==> config.mk <==
export PLATFORM = ihp-sg13g2
export DESIGN_NAME = muldiv_seq
export DESIGN_NICKNAME = d
export VERILOG_FILES = /design/src/rtl/mips_pkg.sv /design/src/rtl/md_step.sv /design/src/rtl/muldiv_seq.sv
export SDC_FILE = /design/constraint.sdc
export NUM_CORES = 1
export LEC_CHECK = 0
export BUFFER_PORTS_ARGS = -buffer_cell sg13g2_buf_1
export CAP_MARGIN = 20
export CORE_ASPECT_RATIO = 0.5
export CORE_UTILIZATION = 35
export DETAILED_ROUTE_END_ITERATION = 6
export GPL_ROUTABILITY_DRIVEN = 0
export PLACE_DENSITY = 0.65
export RECOVER_POWER = 50
export SLEW_MARGIN = 20
export SYNTH_ARGS = -nofsm -noshare
export SYNTH_HDL_FRONTEND = slang
export SYNTH_SLANG_ARGS = --single-unit
==> constraint.sdc <==
create_clock -name clk -period 2.5 [get_ports clk]
set_input_delay 0.5 -clock clk [delete_from_list [all_inputs] [get_ports clk]]
set_output_delay 0.5 -clock clk [all_outputs]
set_load 0.05 [all_outputs]
==> src/rtl/mips_pkg.sv <==
// mips_pkg: shared encodings for the HI/LO multiply/divide sequencer.
package mips_pkg;

    typedef enum logic [1:0] {
        MD_MULT  = 2'b00,
        MD_MULTU = 2'b01,
        MD_DIV   = 2'b10,
        MD_DIVU  = 2'b11
    } md_op_t;

    typedef enum logic [1:0] {
        IDLE = 2'b00,
        RUN  = 2'b01,
        FIX  = 2'b10
    } md_state_t;

    // Quotient reported for divide by zero; sliced down to the operand width.
    localparam logic [63:0] DIV0_QUOT = '1;

endpackage

==> src/rtl/md_step.sv <==
// md_step: one radix-2 iteration, either shift-add multiply or restoring divide.
module md_step #(
    parameter int WIDTH = 32
) (
    input  logic [2*WIDTH-1:0] i_acc,
    input  logic [WIDTH-1:0]   i_operand,
    input  logic               i_is_div,
    output logic [2*WIDTH-1:0] o_acc
);

    logic [WIDTH:0]   w_sum;
    logic [WIDTH:0]   w_trial;
    logic [WIDTH-1:0] w_diff;
    logic             w_fits;

    always_comb begin
        w_sum   = {1'b0, i_acc[2*WIDTH-1:WIDTH]} + (i_acc[0] ? {1'b0, i_operand} : '0);
        w_trial = i_acc[2*WIDTH-1:WIDTH-1];
        // The true difference is below the divisor when it fits, so the low bits suffice.
        w_diff  = w_trial[WIDTH-1:0] - i_operand;
        w_fits  = w_trial >= {1'b0, i_operand};
        o_acc   = !i_is_div ? {w_sum, i_acc[WIDTH-1:1]} :
                  w_fits    ? {w_diff, i_acc[WIDTH-2:0], 1'b1} :
                              {i_acc[2*WIDTH-2:0], 1'b0};
    end

endmodule

==> src/rtl/muldiv_seq.sv <==
// muldiv_seq: multi-cycle mult/multu/div/divu sequencer owning HI/LO,
// with the stall that holds dependent HI/LO accesses until the result lands.
module muldiv_seq
    import mips_pkg::*;
#(
    parameter  int WIDTH = 32,
    localparam int CNT_W = $clog2(WIDTH) + 1
) (
    input  logic             clk,
    input  logic             rst_n,
    input  logic             StartE,
    input  logic [1:0]       MDOpE,
    input  logic [WIDTH-1:0] SrcAE,
    input  logic [WIDTH-1:0] SrcBE,
    input  logic             HiWriteE,
    input  logic             LoWriteE,
    input  logic             HiLoReadD,
    input  logic             AbortE,
    output logic             Busy,
    output logic             StallMD,
    output logic             DivZero,
    output logic [WIDTH-1:0] HI,
    output logic [WIDTH-1:0] LO
);

    md_state_t          r_state, w_next;
    md_op_t             r_op;
    logic [2*WIDTH-1:0] r_acc, w_step, w_prod;
    logic [WIDTH-1:0]   r_opnd, r_dividend, r_hi, r_lo;
    logic [WIDTH-1:0]   w_mag_a, w_mag_b, w_quo, w_rem, w_res_hi, w_res_lo;
    logic [CNT_W-1:0]   r_cnt;
    logic               r_neg_a, r_neg_b;
    logic               w_in_signed, w_neg_a, w_neg_b, w_accept, w_is_div, w_div0, w_fix;

    md_step #(.WIDTH(WIDTH)) u_step (
        .i_acc    (r_acc),
        .i_operand(r_opnd),
        .i_is_div (w_is_div),
        .o_acc    (w_step)
    );

    always_comb begin
        w_in_signed = MDOpE == MD_MULT || MDOpE == MD_DIV;
        w_neg_a     = w_in_signed & SrcAE[WIDTH-1];
        w_neg_b     = w_in_signed & SrcBE[WIDTH-1];
        w_mag_a     = w_neg_a ? -SrcAE : SrcAE;
        w_mag_b     = w_neg_b ? -SrcBE : SrcBE;
        w_accept    = r_state == IDLE && StartE && !AbortE;
        w_is_div    = r_op == MD_DIV || r_op == MD_DIVU;
        w_div0      = r_opnd == '0;
        w_fix       = r_state == FIX && !AbortE;
        // Sign flags are only ever set for signed ops, so unsigned results pass through.
        w_prod      = (r_neg_a ^ r_neg_b) ? -r_acc : r_acc;
        w_quo       = (r_neg_a ^ r_neg_b) ? -r_acc[WIDTH-1:0] : r_acc[WIDTH-1:0];
        w_rem       = r_neg_a ? -r_acc[2*WIDTH-1:WIDTH] : r_acc[2*WIDTH-1:WIDTH];
        w_res_hi    = !w_is_div ? w_prod[2*WIDTH-1:WIDTH] : w_div0 ? r_dividend : w_rem;
        w_res_lo    = !w_is_div ? w_prod[WIDTH-1:0] : w_div0 ? DIV0_QUOT[WIDTH-1:0] : w_quo;
    end

    always_comb begin
        w_next = r_state;
        unique case (r_state)
            IDLE:    w_next = w_accept ? RUN : IDLE;
            RUN:     w_next = AbortE ? IDLE : (r_cnt == CNT_W'(1) ? FIX : RUN);
            FIX:     w_next = IDLE;
            default: w_next = IDLE;
        endcase
    end

    always_ff @(posedge clk or negedge rst_n) begin
        if (!rst_n) r_state <= IDLE;
        else        r_state <= w_next;
    end

    always_ff @(posedge clk or negedge rst_n) begin
        if (!rst_n) begin
            r_op       <= MD_MULT;
            r_acc      <= '0;
            r_opnd     <= '0;
            r_dividend <= '0;
            r_neg_a    <= 1'b0;
            r_neg_b    <= 1'b0;
            r_cnt      <= '0;
        end else if (w_accept) begin
            r_op       <= md_op_t'(MDOpE);
            r_acc      <= {{WIDTH{1'b0}}, w_mag_a};
            r_opnd     <= w_mag_b;
            r_dividend <= SrcAE;
            r_neg_a    <= w_neg_a;
            r_neg_b    <= w_neg_b;
            r_cnt      <= CNT_W'(WIDTH);
        end else if (r_state == RUN) begin
            r_acc      <= w_step;
            r_cnt      <= r_cnt - CNT_W'(1);
        end
    end

    always_ff @(posedge clk or negedge rst_n) begin
        if (!rst_n) begin
            r_hi <= '0;
            r_lo <= '0;
        end else if (w_fix) begin
            r_hi <= w_res_hi;
            r_lo <= w_res_lo;
        end else if (r_state == IDLE) begin
            if (HiWriteE) r_hi <= SrcAE;
            if (LoWriteE) r_lo <= SrcAE;
        end
    end

    assign Busy    = r_state != IDLE;
    assign StallMD = Busy & (StartE | HiLoReadD | HiWriteE | LoWriteE);
    assign DivZero = w_fix & w_is_div & w_div0;
    assign HI      = r_hi;
    assign LO      = r_lo;

endmodule

======== Word-level counts from Yosys, hierarchy flattened ========
Cells that the tools add are included.
cells by class
  add/subtract/negate cells ............... 8
  $lt $le $gt $ge ......................... 1
  equal/unequal tests ..................... 6
  multiplexer cells ....................... 26
  bitwise operators ....................... 9
  reductions and logical operators ........ 16
operator list
  operator                                                                number
  32-bit 2-to-1 mux                                                       15
  64-bit 2-to-1 mux                                                       5
  32-bit negation                                                         4
  64-bit negation                                                         1
  32-bit by 33-bit adder with 33-bit output                               1
  33-bit by 32-bit greater-or-equal comparator with 1-bit output          1
  32-bit logical NOT                                                      1
  32-bit subtractor                                                       1
  6-bit 2-to-1 mux                                                        2
  2-bit nonzero test                                                      5
  2-bit equality test (second input constant)                             4
  6-bit by 1-bit equality test with 1-bit output (second input constant)  1
  6-bit by 1-bit subtractor with 6-bit output (second input constant)     1
  1-bit bitwise AND                                                       5
  2-bit logical NOT                                                       2
  2-bit 2-to-1 mux                                                        2
  2-bit case mux with 2 select lines                                      1
  2-bit AND reduction                                                     2
  1-bit logical AND                                                       3
  1-bit bitwise OR                                                        3
  2-bit by 1-bit equality test with 1-bit output (second input constant)  1
  1-bit logical OR                                                        2
  1-bit logical NOT                                                       1
  1-bit 2-to-1 mux                                                        1
  1-bit XOR                                                               1
storage, ports and cells
  bits in registers ....................... 204
  word-level logic and storage cells ...... 76

======== Depth between registers and ports, before layout ========
Gate-level depths: netlist of the first run.
  word-level depth ........................ 5
  depth in mapped cells ................... 17
  mapped depth without buffers ............ 12

======== Hierarchy ========
A second synthesis of the first run with hierarchy kept.
second synthesis, totals
  cells, all modules ...................... 2,466
  area, all modules ....................... 32,578.5 µm²
by module, submodules not included
  module      times used  cells an instance  area each (µm²)
  muldiv_seq  1           1,479              22,633.2
  md_step     1           987                9,945.3

======== Least setup slack after synthesis of the first run ========
Ideal clock, no wire load.
  path kind ............................... input-to-reg
  start point ............................. in SrcBE[1]
  end point ............................... reg r_opnd[27]
  data arrival time ....................... 2,425 ps
  path slack .............................. -53 ps
  cell stages on the path ................. 17
  path buffers ............................ 5
  cells stage by stage .................... buf_2 nor4_2 and4_1 buf_1 and4_1 buf_1 and4_1 buf_1 nand4_1 nor4_2 nand2_2 or3_1 buf_1 nor3_1 nor2_1 xnor2_1 o21ai_1
between the ends
  longest elaborated chain between the ends .. 2
ends and longest elaborated chain
  what                  line              text
  from (decl)           muldiv_seq.sv:14  input logic [WIDTH-1:0] SrcBE,
  32-bit negation       muldiv_seq.sv:47  w_mag_b = w_neg_b ? -SrcBE : SrcBE;
  32-bit 2-to-1 mux     muldiv_seq.sv:47
  to (signal assigned)  muldiv_seq.sv:87  r_opnd <= w_mag_b;
  to (decl)             muldiv_seq.sv:29  logic [WIDTH-1:0] r_opnd, r_dividend, r_hi, r_lo;
Every way passes these cells.
A chain may end at the register's enable or synchronous reset.

======== Worst setup path after layout of the first run ========
  start point ............................. reg r_opnd[0]
  end point ............................... reg r_acc[61]
between the ends
  longest elaborated chain between the ends .. 5
  elaborated cells between the ends (all ways) .. 8
  classes of those cells .................. 2 x add/sub; 1 x order compare; 5 x mux
ends and longest elaborated chain
  what                                                                            line                          text
  32-bit 2-to-1 mux (tied with other cells)                                       md_step.sv:17                 w_sum = {1'b0, i_acc[2*WIDTH-1:WIDTH]} + (i_acc[0] ? {1'b0, i_operand} : '0);
  32-bit by 33-bit adder with 33-bit output or 64-bit 2-to-1 mux (tied branches)  md_step.sv:17, md_step.sv:23
  64-bit 2-to-1 mux (*)                                                           md_step.sv:22                 o_acc = !i_is_div ? {w_sum, i_acc[WIDTH-1:1]} :
  64-bit 2-to-1 mux (*)                                                           muldiv_seq.sv:92              end else if (r_state == RUN) begin
  64-bit 2-to-1 mux (*)                                                           muldiv_seq.sv:84              end else if (w_accept) begin
  to (signal assigned)                                                            muldiv_seq.sv:86              r_acc <= {{WIDTH{1'b0}}, w_mag_a};
  to (signal assigned)                                                            muldiv_seq.sv:93              r_acc <= w_step;
  to (decl)                                                                       muldiv_seq.sv:28              logic [2*WIDTH-1:0] r_acc, w_step, w_prod;
Mark *: on every way between the ends. The rest lies on a longest branch, timed or not. The select of a mux whose other input is x is not followed.

==> impl_metrics.json, run 1 <==
{
  "dr.pass1.iters": 5,
  "run_status": "completed",
  "fin_ws_ns": 0.110,
  "skew_ns": 0.0116,
  "dieHeight_um": 252,
  "path_class": "reg2reg",
  "syn_avg_cell_area_um2": 12.8,
  "synthToLayoutAreaGrowth_pct": 10.8,
  "clockPowerShare_pct": 17.1,
  "pre_cts_ws_ns": -0.0989,
  "die_width_um": 468,
  "coreArea_mm2": 0.0915,
  "grt_pass1_wl_um": 131000,
  "synth_cells": 2563,
  "fp.dieArea_mm2": 0.118,
  "ctsHtreeMaxLevel": 2,
  "track_usage_pct": 9.36,
  "final_util_pct": 39.7,
  "ys_seq_elements": 203,
  "antenna_found_initial": 0,
  "power_frac_seq_pct": 35.7,
  "synth_area_mm2": 0.0328,
  "wl_um": 86800,
  "finalNonFillerCells": 2857,
  "drt-initial-drc-count": 1309,
  "arrival_ns": 2.52,
  "n_antenna_cell": 0,
  "leakage_nw": 3610,
  "endpoint_kind": "flip-flop",
  "crit_required_ns": 2.63,
  "maxSlewHeadroom_pct": 79.6,
  "cts_buffers": 31,
  "drive_above_1_share_pct": 4.38,
  "switching_share_pct": 38.6,
  "ctsHoldBuffers": 0,
  "cts_tree": "done",
  "p_sw_mw": 6.87,
  "ant_nets": 0,
  "mostFrequentLayoutCells": "buf_1, o21ai_1, nand2_1",
  "period_share_pct": 95.6,
  "nets": 2929,
  "clk_latency_ns": 0.26,
  "grt_pass1_vias": 18541,
  "clockBufferDepth": 3,
  "syn_nets": 2636,
  "n_tap_cell": 0,
  "drc": 0,
  "cp_max_fo": 4,
  "hold_ws_ns": 0.286,
  "yosysWarnings": 1,
  "place_hpwl_um": 71500,
  "cts.reportedPaths.clkPinSlew_ns": 0.03,
  "synth_cell_types": 35,
  "finalSetupViolations": 0,
  "clock.fmax_mhz": 418,
  "synth_flop_cell": "dfrbpq_1",
  "min_path_type": "reg2reg",
  "wl_per_cell_um": 30.4,
  "start_util_pct": 35.9,
  "port_buffers": 139,
  "layout_min_cycle_time_ns": 2.39,
  "dpl_cell_area_mm2": 0.0346,
  "ir_drop_uv": 11500,
  "nFillCells": 5895,
  "vias": 18702,
  "drv_fanout": 0,
  "fin_setup_tns_ns": 0,
  "clkSinkCount": 203,
  "rows": 56,
  "maxCapViolCount": 0,
  "tightest_slew_ns": 0.512,
  "hold_viol": 0,
  "final_common_cell": "buf_1",
  "clockRootBuffer": "buf_16",
  "combPwrFrac_pct": 47.2,
  "drv_slew": 0,
  "start_kind": "flip-flop",
  "design_power_total_mw": 17.8,
  "grt_start_max_net_pins": 9,
  "internal_power_mw": 10.9,
  "p_per_area_mw_per_mm2": 490,
  "grt_overflow_total": 0,
  "placed_cells_incl_taps": 2811,
  "rsz0062_at_grt": "true",
  "ios": 140,
  "routed_via_density": 6.55,
  "design_area_mm2": 0.0364,
  "synth.yosys.seq_area_share_pct": 30.3
}
-- registers in the layout (all words and copies together), names as in the netlist, 2 cells and up --
signal / cells
HI: 32
LO: 32
r_acc: 64
r_cnt: 6
r_dividend: 32
r_opnd: 32
r_state: 2
-- metal layers --
layer,wire length (µm),vias to the layer above,GRT usage (%)
Metal1,-,9403,-
Metal2,42200,8677,22.3
Metal3,40400,612,15.6
Metal4,4230,10,0.296
Metal5,42,-,0
-- Yosys cell counts, types with 9 or more instances --
| library cell | count | area, µm² |
|---|---|---|
| a21o_1 | 36 | 457 |
| a21oi_1 | 169 | 1530 |
| a221oi_1 | 63 | 914 |
| a22oi_1 | 88 | 955 |
| and2_1 | 37 | 336 |
| and3_1 | 17 | 216 |
| buf_1 | 267 | 1940 |
| buf_2 | 41 | 372 |
| buf_4 | 17 | 247 |
| dfrbpq_1 | 203 | 9940 |
| inv_1 | 126 | 686 |
| mux2_1 | 82 | 1490 |
| nand2_1 | 271 | 1970 |
| nand2b_1 | 68 | 617 |
| nand3_1 | 57 | 517 |
| nand3b_1 | 15 | 191 |
| nand4_1 | 25 | 272 |
| nor2_1 | 199 | 1440 |
| nor2b_1 | 59 | 535 |
| nor3_1 | 67 | 608 |
| nor4_1 | 23 | 250 |
| nor4_2 | 9 | 196 |
| o21ai_1 | 326 | 2960 |
| or2_1 | 23 | 209 |
| or3_1 | 16 | 203 |
| xnor2_1 | 186 | 2700 |
| xor2_1 | 51 | 740 |
-- worst max-delay path: stages (launching register included) --
cell	delay, ns
dfrbpq_1	0.18
buf_1	0.12
a221oi_1	0.10
nor3_2	0.14
buf_1	0.11
nand4_1	0.18
a21oi_2	0.16
a221oi_1	0.18
o21ai_1	0.21
nand4_1	0.19
a221oi_1	0.21
buf_1	0.12
nand2_2	0.06
mux2_1	0.13
nor3_1	0.11
a22oi_1	0.08
-- path summary, 6_finish.rpt --
| check | slack, ns | end | depth (start not counted) | start |
|---|---|---|---|---|
| min in group asynchronous | 0.77 | LO[0]$_DFFE_PN0P_ | 2 | rst_n |
| setup reg to reg | 0.11 | r_acc[61]$_DFFE_PN0P_ | 15 | r_opnd[0]$_DFFE_PN0P_ |
| setup / recovery | 0.11 | r_acc[61]$_DFFE_PN0P_ | 15 | r_opnd[0]$_DFFE_PN0P_ |
| hold / removal | 0.29 | r_dividend[27]$_DFFE_PN0P_ | 2 | r_dividend[27]$_DFFE_PN0P_ |
| hold reg to reg | 0.29 | r_dividend[27]$_DFFE_PN0P_ | 2 | r_dividend[27]$_DFFE_PN0P_ |
| max in group asynchronous | 1.02 | LO[28]$_DFFE_PN0P_ | 4 | rst_n |
-- area by class of cell --
cell class / count / area [µm²] / share of cell area, %
inverters: 126 / 686 / 1.89
repair buffers: 586 / 4490 / 12.3
multi-input cells: 1908 / 19700 / 54.1
flip-flops and latches: 203 / 9960 / 27.4
clock buffers: 34 / 1540 / 4.24
-- what timing repair did --
action | 4_1_cts | 5_1_grt
gates resized for setup | 2 | 29
pin swaps | 0 | 18
setup endpoints to repair | 1 | 29
setup buffers | 0 | 12
-- logic make-up (layout without fill, tap and decap cells) --
group	Yosys count	after routing	synth area share (%)
multiplexers	82	82	4.53
AND/OR/NAND/NOR	905	905	23.9
buffers and inverters	452	746	9.95
XOR/XNOR	237	237	10.5
AO/OA/AOI/OAI	684	684	20.9
flip-flops	203	203	30.3
-- power by group through the flow --
| stage | sequential [mW] | combinational [mW] | clock (mW) |
|---|---|---|---|
| after floorplan | 6.21 | 5.98 | 0 |
| after detailed placement | 6.36 | 8.16 | 0 |
| after global placement | 6.35 | 8.05 | 0 |
| after global routing | 6.47 | 9.18 | 3.16 |
| final | 6.37 | 8.40 | 3.05 |
| after CTS | 6.34 | 8.19 | 3.04 |
Power figures use the tool's default switching activity.
==> run 2, diff against run 1 <==
--- a/config.mk
+++ b/config.mk
@@ -8,12 +8,12 @@
 export BUFFER_PORTS_ARGS = -buffer_cell sg13g2_buf_1
 export CAP_MARGIN = 20
 export CORE_ASPECT_RATIO = 0.5
-export CORE_UTILIZATION = 35
+export CORE_UTILIZATION = 50
 export DETAILED_ROUTE_END_ITERATION = 6
 export GPL_ROUTABILITY_DRIVEN = 0
-export PLACE_DENSITY = 0.65
+export PLACE_DENSITY = 0.8
 export RECOVER_POWER = 50
-export SLEW_MARGIN = 20
+export SLEW_MARGIN = 10
 export SYNTH_ARGS = -nofsm -noshare
 export SYNTH_HDL_FRONTEND = slang
 export SYNTH_SLANG_ARGS = --single-unit
==> constraint.sdc (replaced) <==
create_clock -name clk -period 2.9 [get_ports clk]
set_input_delay 0.58 -clock clk [delete_from_list [all_inputs] [get_ports clk]]
set_output_delay 0.58 -clock clk [all_outputs]
set_load 0.05 [all_outputs]
==> run 2 against run 1 <==
Against the previous run:
- flip-flop and latch count is the same
- power shrank 17%
- sequential power shrank 14%
- final area shrank 3.3%
- largest power group unchanged
==> impl_metrics.json, run 2 (synthesized netlist as in run 1, its figures left out) <==
{
  "period_share_pct": 95.3,
  "cp_max_fo": 8,
  "drv_fanout": 0,
  "min_path_type": "reg2reg",
  "placed_cells_incl_taps": 2691,
  "fin_ws_ns": 0.136,
  "combPwrFrac_pct": 45.6,
  "route.metal3.wl_um": 36400,
  "design_area_mm2": 0.0352,
  "r2r_cells": 15,
  "finalNonFillerCells": 2731,
  "synthToLayoutAreaGrowth_pct": 7.16,
  "p_per_area_mw_per_mm2": 422,
  "seqCellArea_mm2": 0.00994,
  "nets": 2803,
  "final_common_cell": "buf_1",
  "cts_tree": "done",
  "cts_buffers": 31,
  "final_util_pct": 54.7,
  "antenna_found_initial": 0,
  "maxCapViolCount": 0,
  "path_cells": "buf_1 > buf_1 > a21oi_1 > a21oi_1 > nand4_1 > buf_2 > a21oi_2 > a221oi_1 > o21ai_1 > nand4_1 > a221oi_1 > nand2_1 > mux2_1 > nor3_1 > a22oi_1",
  "largest_register_ffs": 64,
  "ctsHtreeMaxLevel": 2,
  "start_kind": "flip-flop",
  "internal_power_mw": 9.18,
  "routed_via_density": 6.74,
  "die_width_um": 397,
  "n_tap_cell": 0,
  "route.top_layer_used": "Metal5",
  "crit_slowest_cell": "nand4_1",
  "endpoint_kind": "flip-flop",
  "arrival_ns": 2.89,
  "routed-wl-metal4_um": 4610,
  "dpl_cell_area_mm2": 0.0336,
  "drc": 0,
  "ios": 140,
  "drv_slew": 0,
  "mostFrequentLayoutCells": "buf_1, o21ai_1, nand2_1",
  "layout_min_cycle_time_ns": 2.76,
  "hold_viol": 0,
  "fp.dieArea_mm2": 0.0859,
  "n_antenna_cell": 0,
  "run_status": "completed",
  "port_buffers": 139,
  "top_register": "r_acc",
  "place_hpwl_um": 63000,
  "ant_nets": 0,
  "ir_drop_uv": 18700,
  "leakage_nw": 2010,
  "wirelength_metal2_um": 36400,
  "clockRootBuffer": "buf_16",
  "grt_pass1_wl_um": 119000,
  "clockBufferDepth": 3,
  "tightest_slew_ns": 0.539,
  "path_class": "reg2reg",
  "grt_pass1_vias": 17479,
  "wl_per_cell_um": 28.5,
  "drive_above_1_share_pct": 2.38,
  "p_sw_mw": 5.66,
  "ctsHoldBuffers": 0,
  "nFillCells": 3621,
  "critPathMaxStageDelay_ns": 0.25,
  "cts.reportedPaths.clkPinSlew_ns": 0.03,
  "switching_share_pct": 38.1,
  "power_frac_seq_pct": 37.1,
  "grt_overflow_total": 0,
  "multiInputGateArea_mm2": 0.0196,
  "maxSlewHeadroom_pct": 78.5,
  "pre_cts_ws_ns": 0.0776,
  "crit_required_ns": 3.03,
  "grt_start_max_net_pins": 9,
  "vias": 18417,
  "drt-initial-drc-count": 1329,
  "dr.pass1.iters": 4,
  "wl_um": 77700,
  "clockPowerShare_pct": 17.3,
  "finalSetupViolations": 0,
  "clock.fmax_mhz": 362,
  "coreArea_mm2": 0.0643,
  "hold-path-cell-count": 2,
  "start_util_pct": 51.0,
  "skew_ns": 0.00981,
  "hold_ws_ns": 0.292,
  "clkSinkCount": 203,
  "dieHeight_um": 216,
  "track_usage_pct": 11.4,
  "rows": 47,
  "clk_latency_ns": 0.26
}
==> run 2: cell types whose count changed in the layout (fill, tap and decap cells not counted), sizes merged <==
cell and delta:
buf -126
==> run 2: worst paths after layout <==
path	slack, ns	startpoint	to
max	0.14	r_acc[0]$_DFFE_PN0P_	r_acc[61]$_DFFE_PN0P_
min	0.29	LO[6]$_DFFE_PN0P_	LO[6]$_DFFE_PN0P_
max reg2reg	0.14	r_acc[0]$_DFFE_PN0P_	r_acc[61]$_DFFE_PN0P_
min reg2reg	0.29	LO[6]$_DFFE_PN0P_	LO[6]$_DFFE_PN0P_
max in group asynchronous	1.09	rst_n	r_dividend[18]$_DFFE_PN0P_
min in group asynchronous	0.72	rst_n	r_opnd[12]$_DFFE_PN0P_
==> run 2: final cells by class <==
cell class	instances	area share (%)
multi-input cells	1908	55.8
flip-flops and latches	203	28.3
repair buffers	460	9.61
clock buffers	34	4.38
inverters	126	1.95
==> run 2: power groups by stage <==
stage	logic [mW]	clock network, mW	registers [mW]
floorplan	5.15	0	5.36
global placement	6.45	0	5.50
detailed placement	6.58	0	5.51
CTS	6.62	2.56	5.50
global route	7.36	2.67	5.59
finish	6.77	2.56	5.51
==> run 2: metal layers <==
metal | track usage [%] | vias to the layer above
Metal5 | 0.142 | -
Metal4 | 0.294 | 19
Metal3 | 19.1 | 744
Metal2 | 26.6 | 8490
Metal1 | - | 9164
==> run 2: what timing repair did <==
item                                    in CTS  in global routing
gates resized for setup                      0                  1
setup buffers                                0                  6
endpoints found under the setup margin       0                 17
==> run 2: stage by stage <==
stage	TNS [ns]	power, mW
after floorplan	0	10.5
after global placement	0	11.9
after detailed placement	0	12.1
after CTS	0	14.7
after global routing	-0.0564	15.6
final	0	14.8
==> run 2: critical path, delay by kind of cell, from the launching register on <==
| family | cells | cell delay, ns |
|---|---|---|
| flip-flops | 1 | 0.24 |
| AO/OA/AOI/OAI | 7 | 1.10 |
| multiplexers | 1 | 0.15 |
| buffers and inverters | 3 | 0.50 |
| AND/OR/NAND/NOR | 4 | 0.64 |
==> run 3, diff against run 2 <==
--- a/config.mk
+++ b/config.mk
@@ -12,7 +12,6 @@
 export DETAILED_ROUTE_END_ITERATION = 6
 export GPL_ROUTABILITY_DRIVEN = 0
 export PLACE_DENSITY = 0.8
-export RECOVER_POWER = 50
 export SLEW_MARGIN = 10
 export SYNTH_ARGS = -nofsm -noshare
 export SYNTH_HDL_FRONTEND = slang
==> run 3 against run 2 <==
Against the previous run:
- first-iteration DRC count fell by 1.1%
- power about the same
- clock power barely moved
- die area unchanged
- flip-flop and latch count unchanged
==> impl_metrics.json, run 3 (synthesized netlist as in run 1, its figures left out) <==
{
  "fin_ws_ns": 0.136,
  "nFillCells": 3618,
  "ios": 140,
  "dr.pass1.iters": 6,
  "power_frac_seq_pct": 37.1,
  "grt_pass1_wl_um": 119000,
  "drt-initial-drc-count": 1315,
  "p_per_area_mw_per_mm2": 422,
  "clockPowerShare_pct": 17.3,
  "crit_required_ns": 3.03,
  "drc": 0,
  "tightest_slew_ns": 0.522,
  "drv_fanout": 0,
  "cts_buffers": 31,
  "place_hpwl_um": 63000,
  "clockBufferDepth": 3,
  "routed_via_density": 6.74,
  "skew_ns": 0.0121,
  "clk_latency_ns": 0.26,
  "leakage_nw": 2010,
  "switching_share_pct": 38.2,
  "clkSinkCount": 203,
  "clock.fmax_mhz": 362,
  "hold_viol": 0,
  "maxSlewHeadroom_pct": 79.2,
  "cts_tree": "done",
  "dieHeight_um": 216,
  "rows": 47,
  "drive_above_1_share_pct": 2.49,
  "layout_min_cycle_time_ns": 2.76,
  "route.metal3.wl_um": 36200,
  "p_sw_mw": 5.67,
  "mostFrequentLayoutCells": "buf_1, o21ai_1, nand2_1",
  "top_register": "r_acc",
  "drv_slew": 0,
  "path_class": "reg2reg",
  "grt_start_max_net_pins": 9,
  "grt_overflow_total": 0,
  "design_power_total_mw": 14.8,
  "maxCapViolCount": 0,
  "synthToLayoutAreaGrowth_pct": 7.22,
  "n_antenna_cell": 0,
  "start_util_pct": 51.0,
  "ant_nets": 0,
  "coreArea_mm2": 0.0643,
  "nets": 2803,
  "endpoint_kind": "flip-flop",
  "fp.dieArea_mm2": 0.0859,
  "grt_pass1_vias": 17479,
  "wl_um": 77700,
  "finalSetupViolations": 0,
  "run_status": "completed",
  "period_share_pct": 95.3,
  "ctsHtreeMaxLevel": 2,
  "pre_cts_ws_ns": 0.0776,
  "cp_max_fo": 8,
  "hold_ws_ns": 0.292,
  "wirelength_metal2_um": 36800,
  "die_width_um": 397,
  "vias": 18418,
  "combPwrFrac_pct": 45.6,
  "ctsHoldBuffers": 0,
  "routed-wl-metal4_um": 4280,
  "clockRootBuffer": "buf_16",
  "final_common_cell": "buf_1",
  "n_tap_cell": 0,
  "internal_power_mw": 9.18,
  "start_kind": "flip-flop",
  "ir_drop_uv": 18900,
  "cts.reportedPaths.clkPinSlew_ns": 0.03,
  "wl_per_cell_um": 28.4,
  "largest_register_ffs": 64,
  "track_usage_pct": 11.4,
  "arrival_ns": 2.89,
  "min_path_type": "reg2reg",
  "antenna_found_initial": 0,
  "port_buffers": 139
}
[run 3: changes by cell type in the layout (fill, tap and decap cells not counted)]
cell / previous run / this run
buf_1: 448 / 445
buf_8: 1 / 2
buf_2: 10 / 12
[run 3: path summary, 6_finish.rpt]
| check | start | endpoint | slack, ns | cells after the start |
|---|---|---|---|---|
| worst max-delay path | r_acc[0]$_DFFE_PN0P_ | r_acc[61]$_DFFE_PN0P_ | 0.14 | 15 |
| worst min-delay path | r_dividend[13]$_DFFE_PN0P_ | r_dividend[13]$_DFFE_PN0P_ | 0.29 | 2 |
| worst max register to register | r_acc[0]$_DFFE_PN0P_ | r_acc[61]$_DFFE_PN0P_ | 0.14 | 15 |
| worst min register to register | r_dividend[13]$_DFFE_PN0P_ | r_dividend[13]$_DFFE_PN0P_ | 0.29 | 2 |
| max in group asynchronous | rst_n | LO[26]$_DFFE_PN0P_ | 1.39 | 5 |
| min in group asynchronous | rst_n | r_opnd[12]$_DFFE_PN0P_ | 0.74 | 1 |
[run 3: power by group through the flow]
stage                     clock network, mW  logic (mW)  registers, mW
after global routing                   2.67        7.36           5.59
after global placement                    0        6.45           5.50
after CTS                              2.56        6.62           5.50
final                                  2.57        6.77           5.51
after detailed placement                  0        6.58           5.51
after floorplan                           0        5.15           5.36
[run 3: timing repair]
action / CTS / global route
gates resized for setup: 0 / 1
setup endpoints to repair: 0 / 17
setup buffers: 0 / 6
hold endpoints to repair: 0 / 0
[run 3: layer usage]
layer | global-route usage (%) | share of wire (%)
Metal3 | 19.1 | 47
Metal2 | 26.6 | 47
Metal4 | 0.294 | 5.5
Metal5 | 0.142 | 0.45
[run 3: stage by stage]
stage	instances	TNS, ns	area, µm²	utilization (%)
2_1_floorplan	2563	0	32800	-
3_3_place_gp	2691	0	33600	52.2
3_5_place_dp	2691	0	33600	52.2
4_1_cts	2725	0	35100	54.6
5_1_grt	2731	-0.0564	35200	54.7
6_report	2731	0	35200	54.7
[run 3: cell type report]
class,instances,area (µm²),area share [%]
Timing Repair Buffer,460,3400,9.66
Sequential cell,203,9940,28.3
Inverter,126,686,1.95
Clock buffer,34,1540,4.38
Multi-Input combinational cell,1908,19600,55.8
[run 3: critical path, cell delays in order, from the launching register on]
cell      delay, ns
dfrbpq_1       0.25
buf_1          0.18
buf_1          0.20
a21oi_1        0.17
a21oi_1        0.13
nand4_1        0.15
buf_2          0.13
a21oi_2        0.12
a221oi_1       0.19
o21ai_1        0.19
nand4_1        0.25
a221oi_1       0.22
nand2_1        0.13
mux2_1         0.15
nor3_1         0.11
a22oi_1        0.08
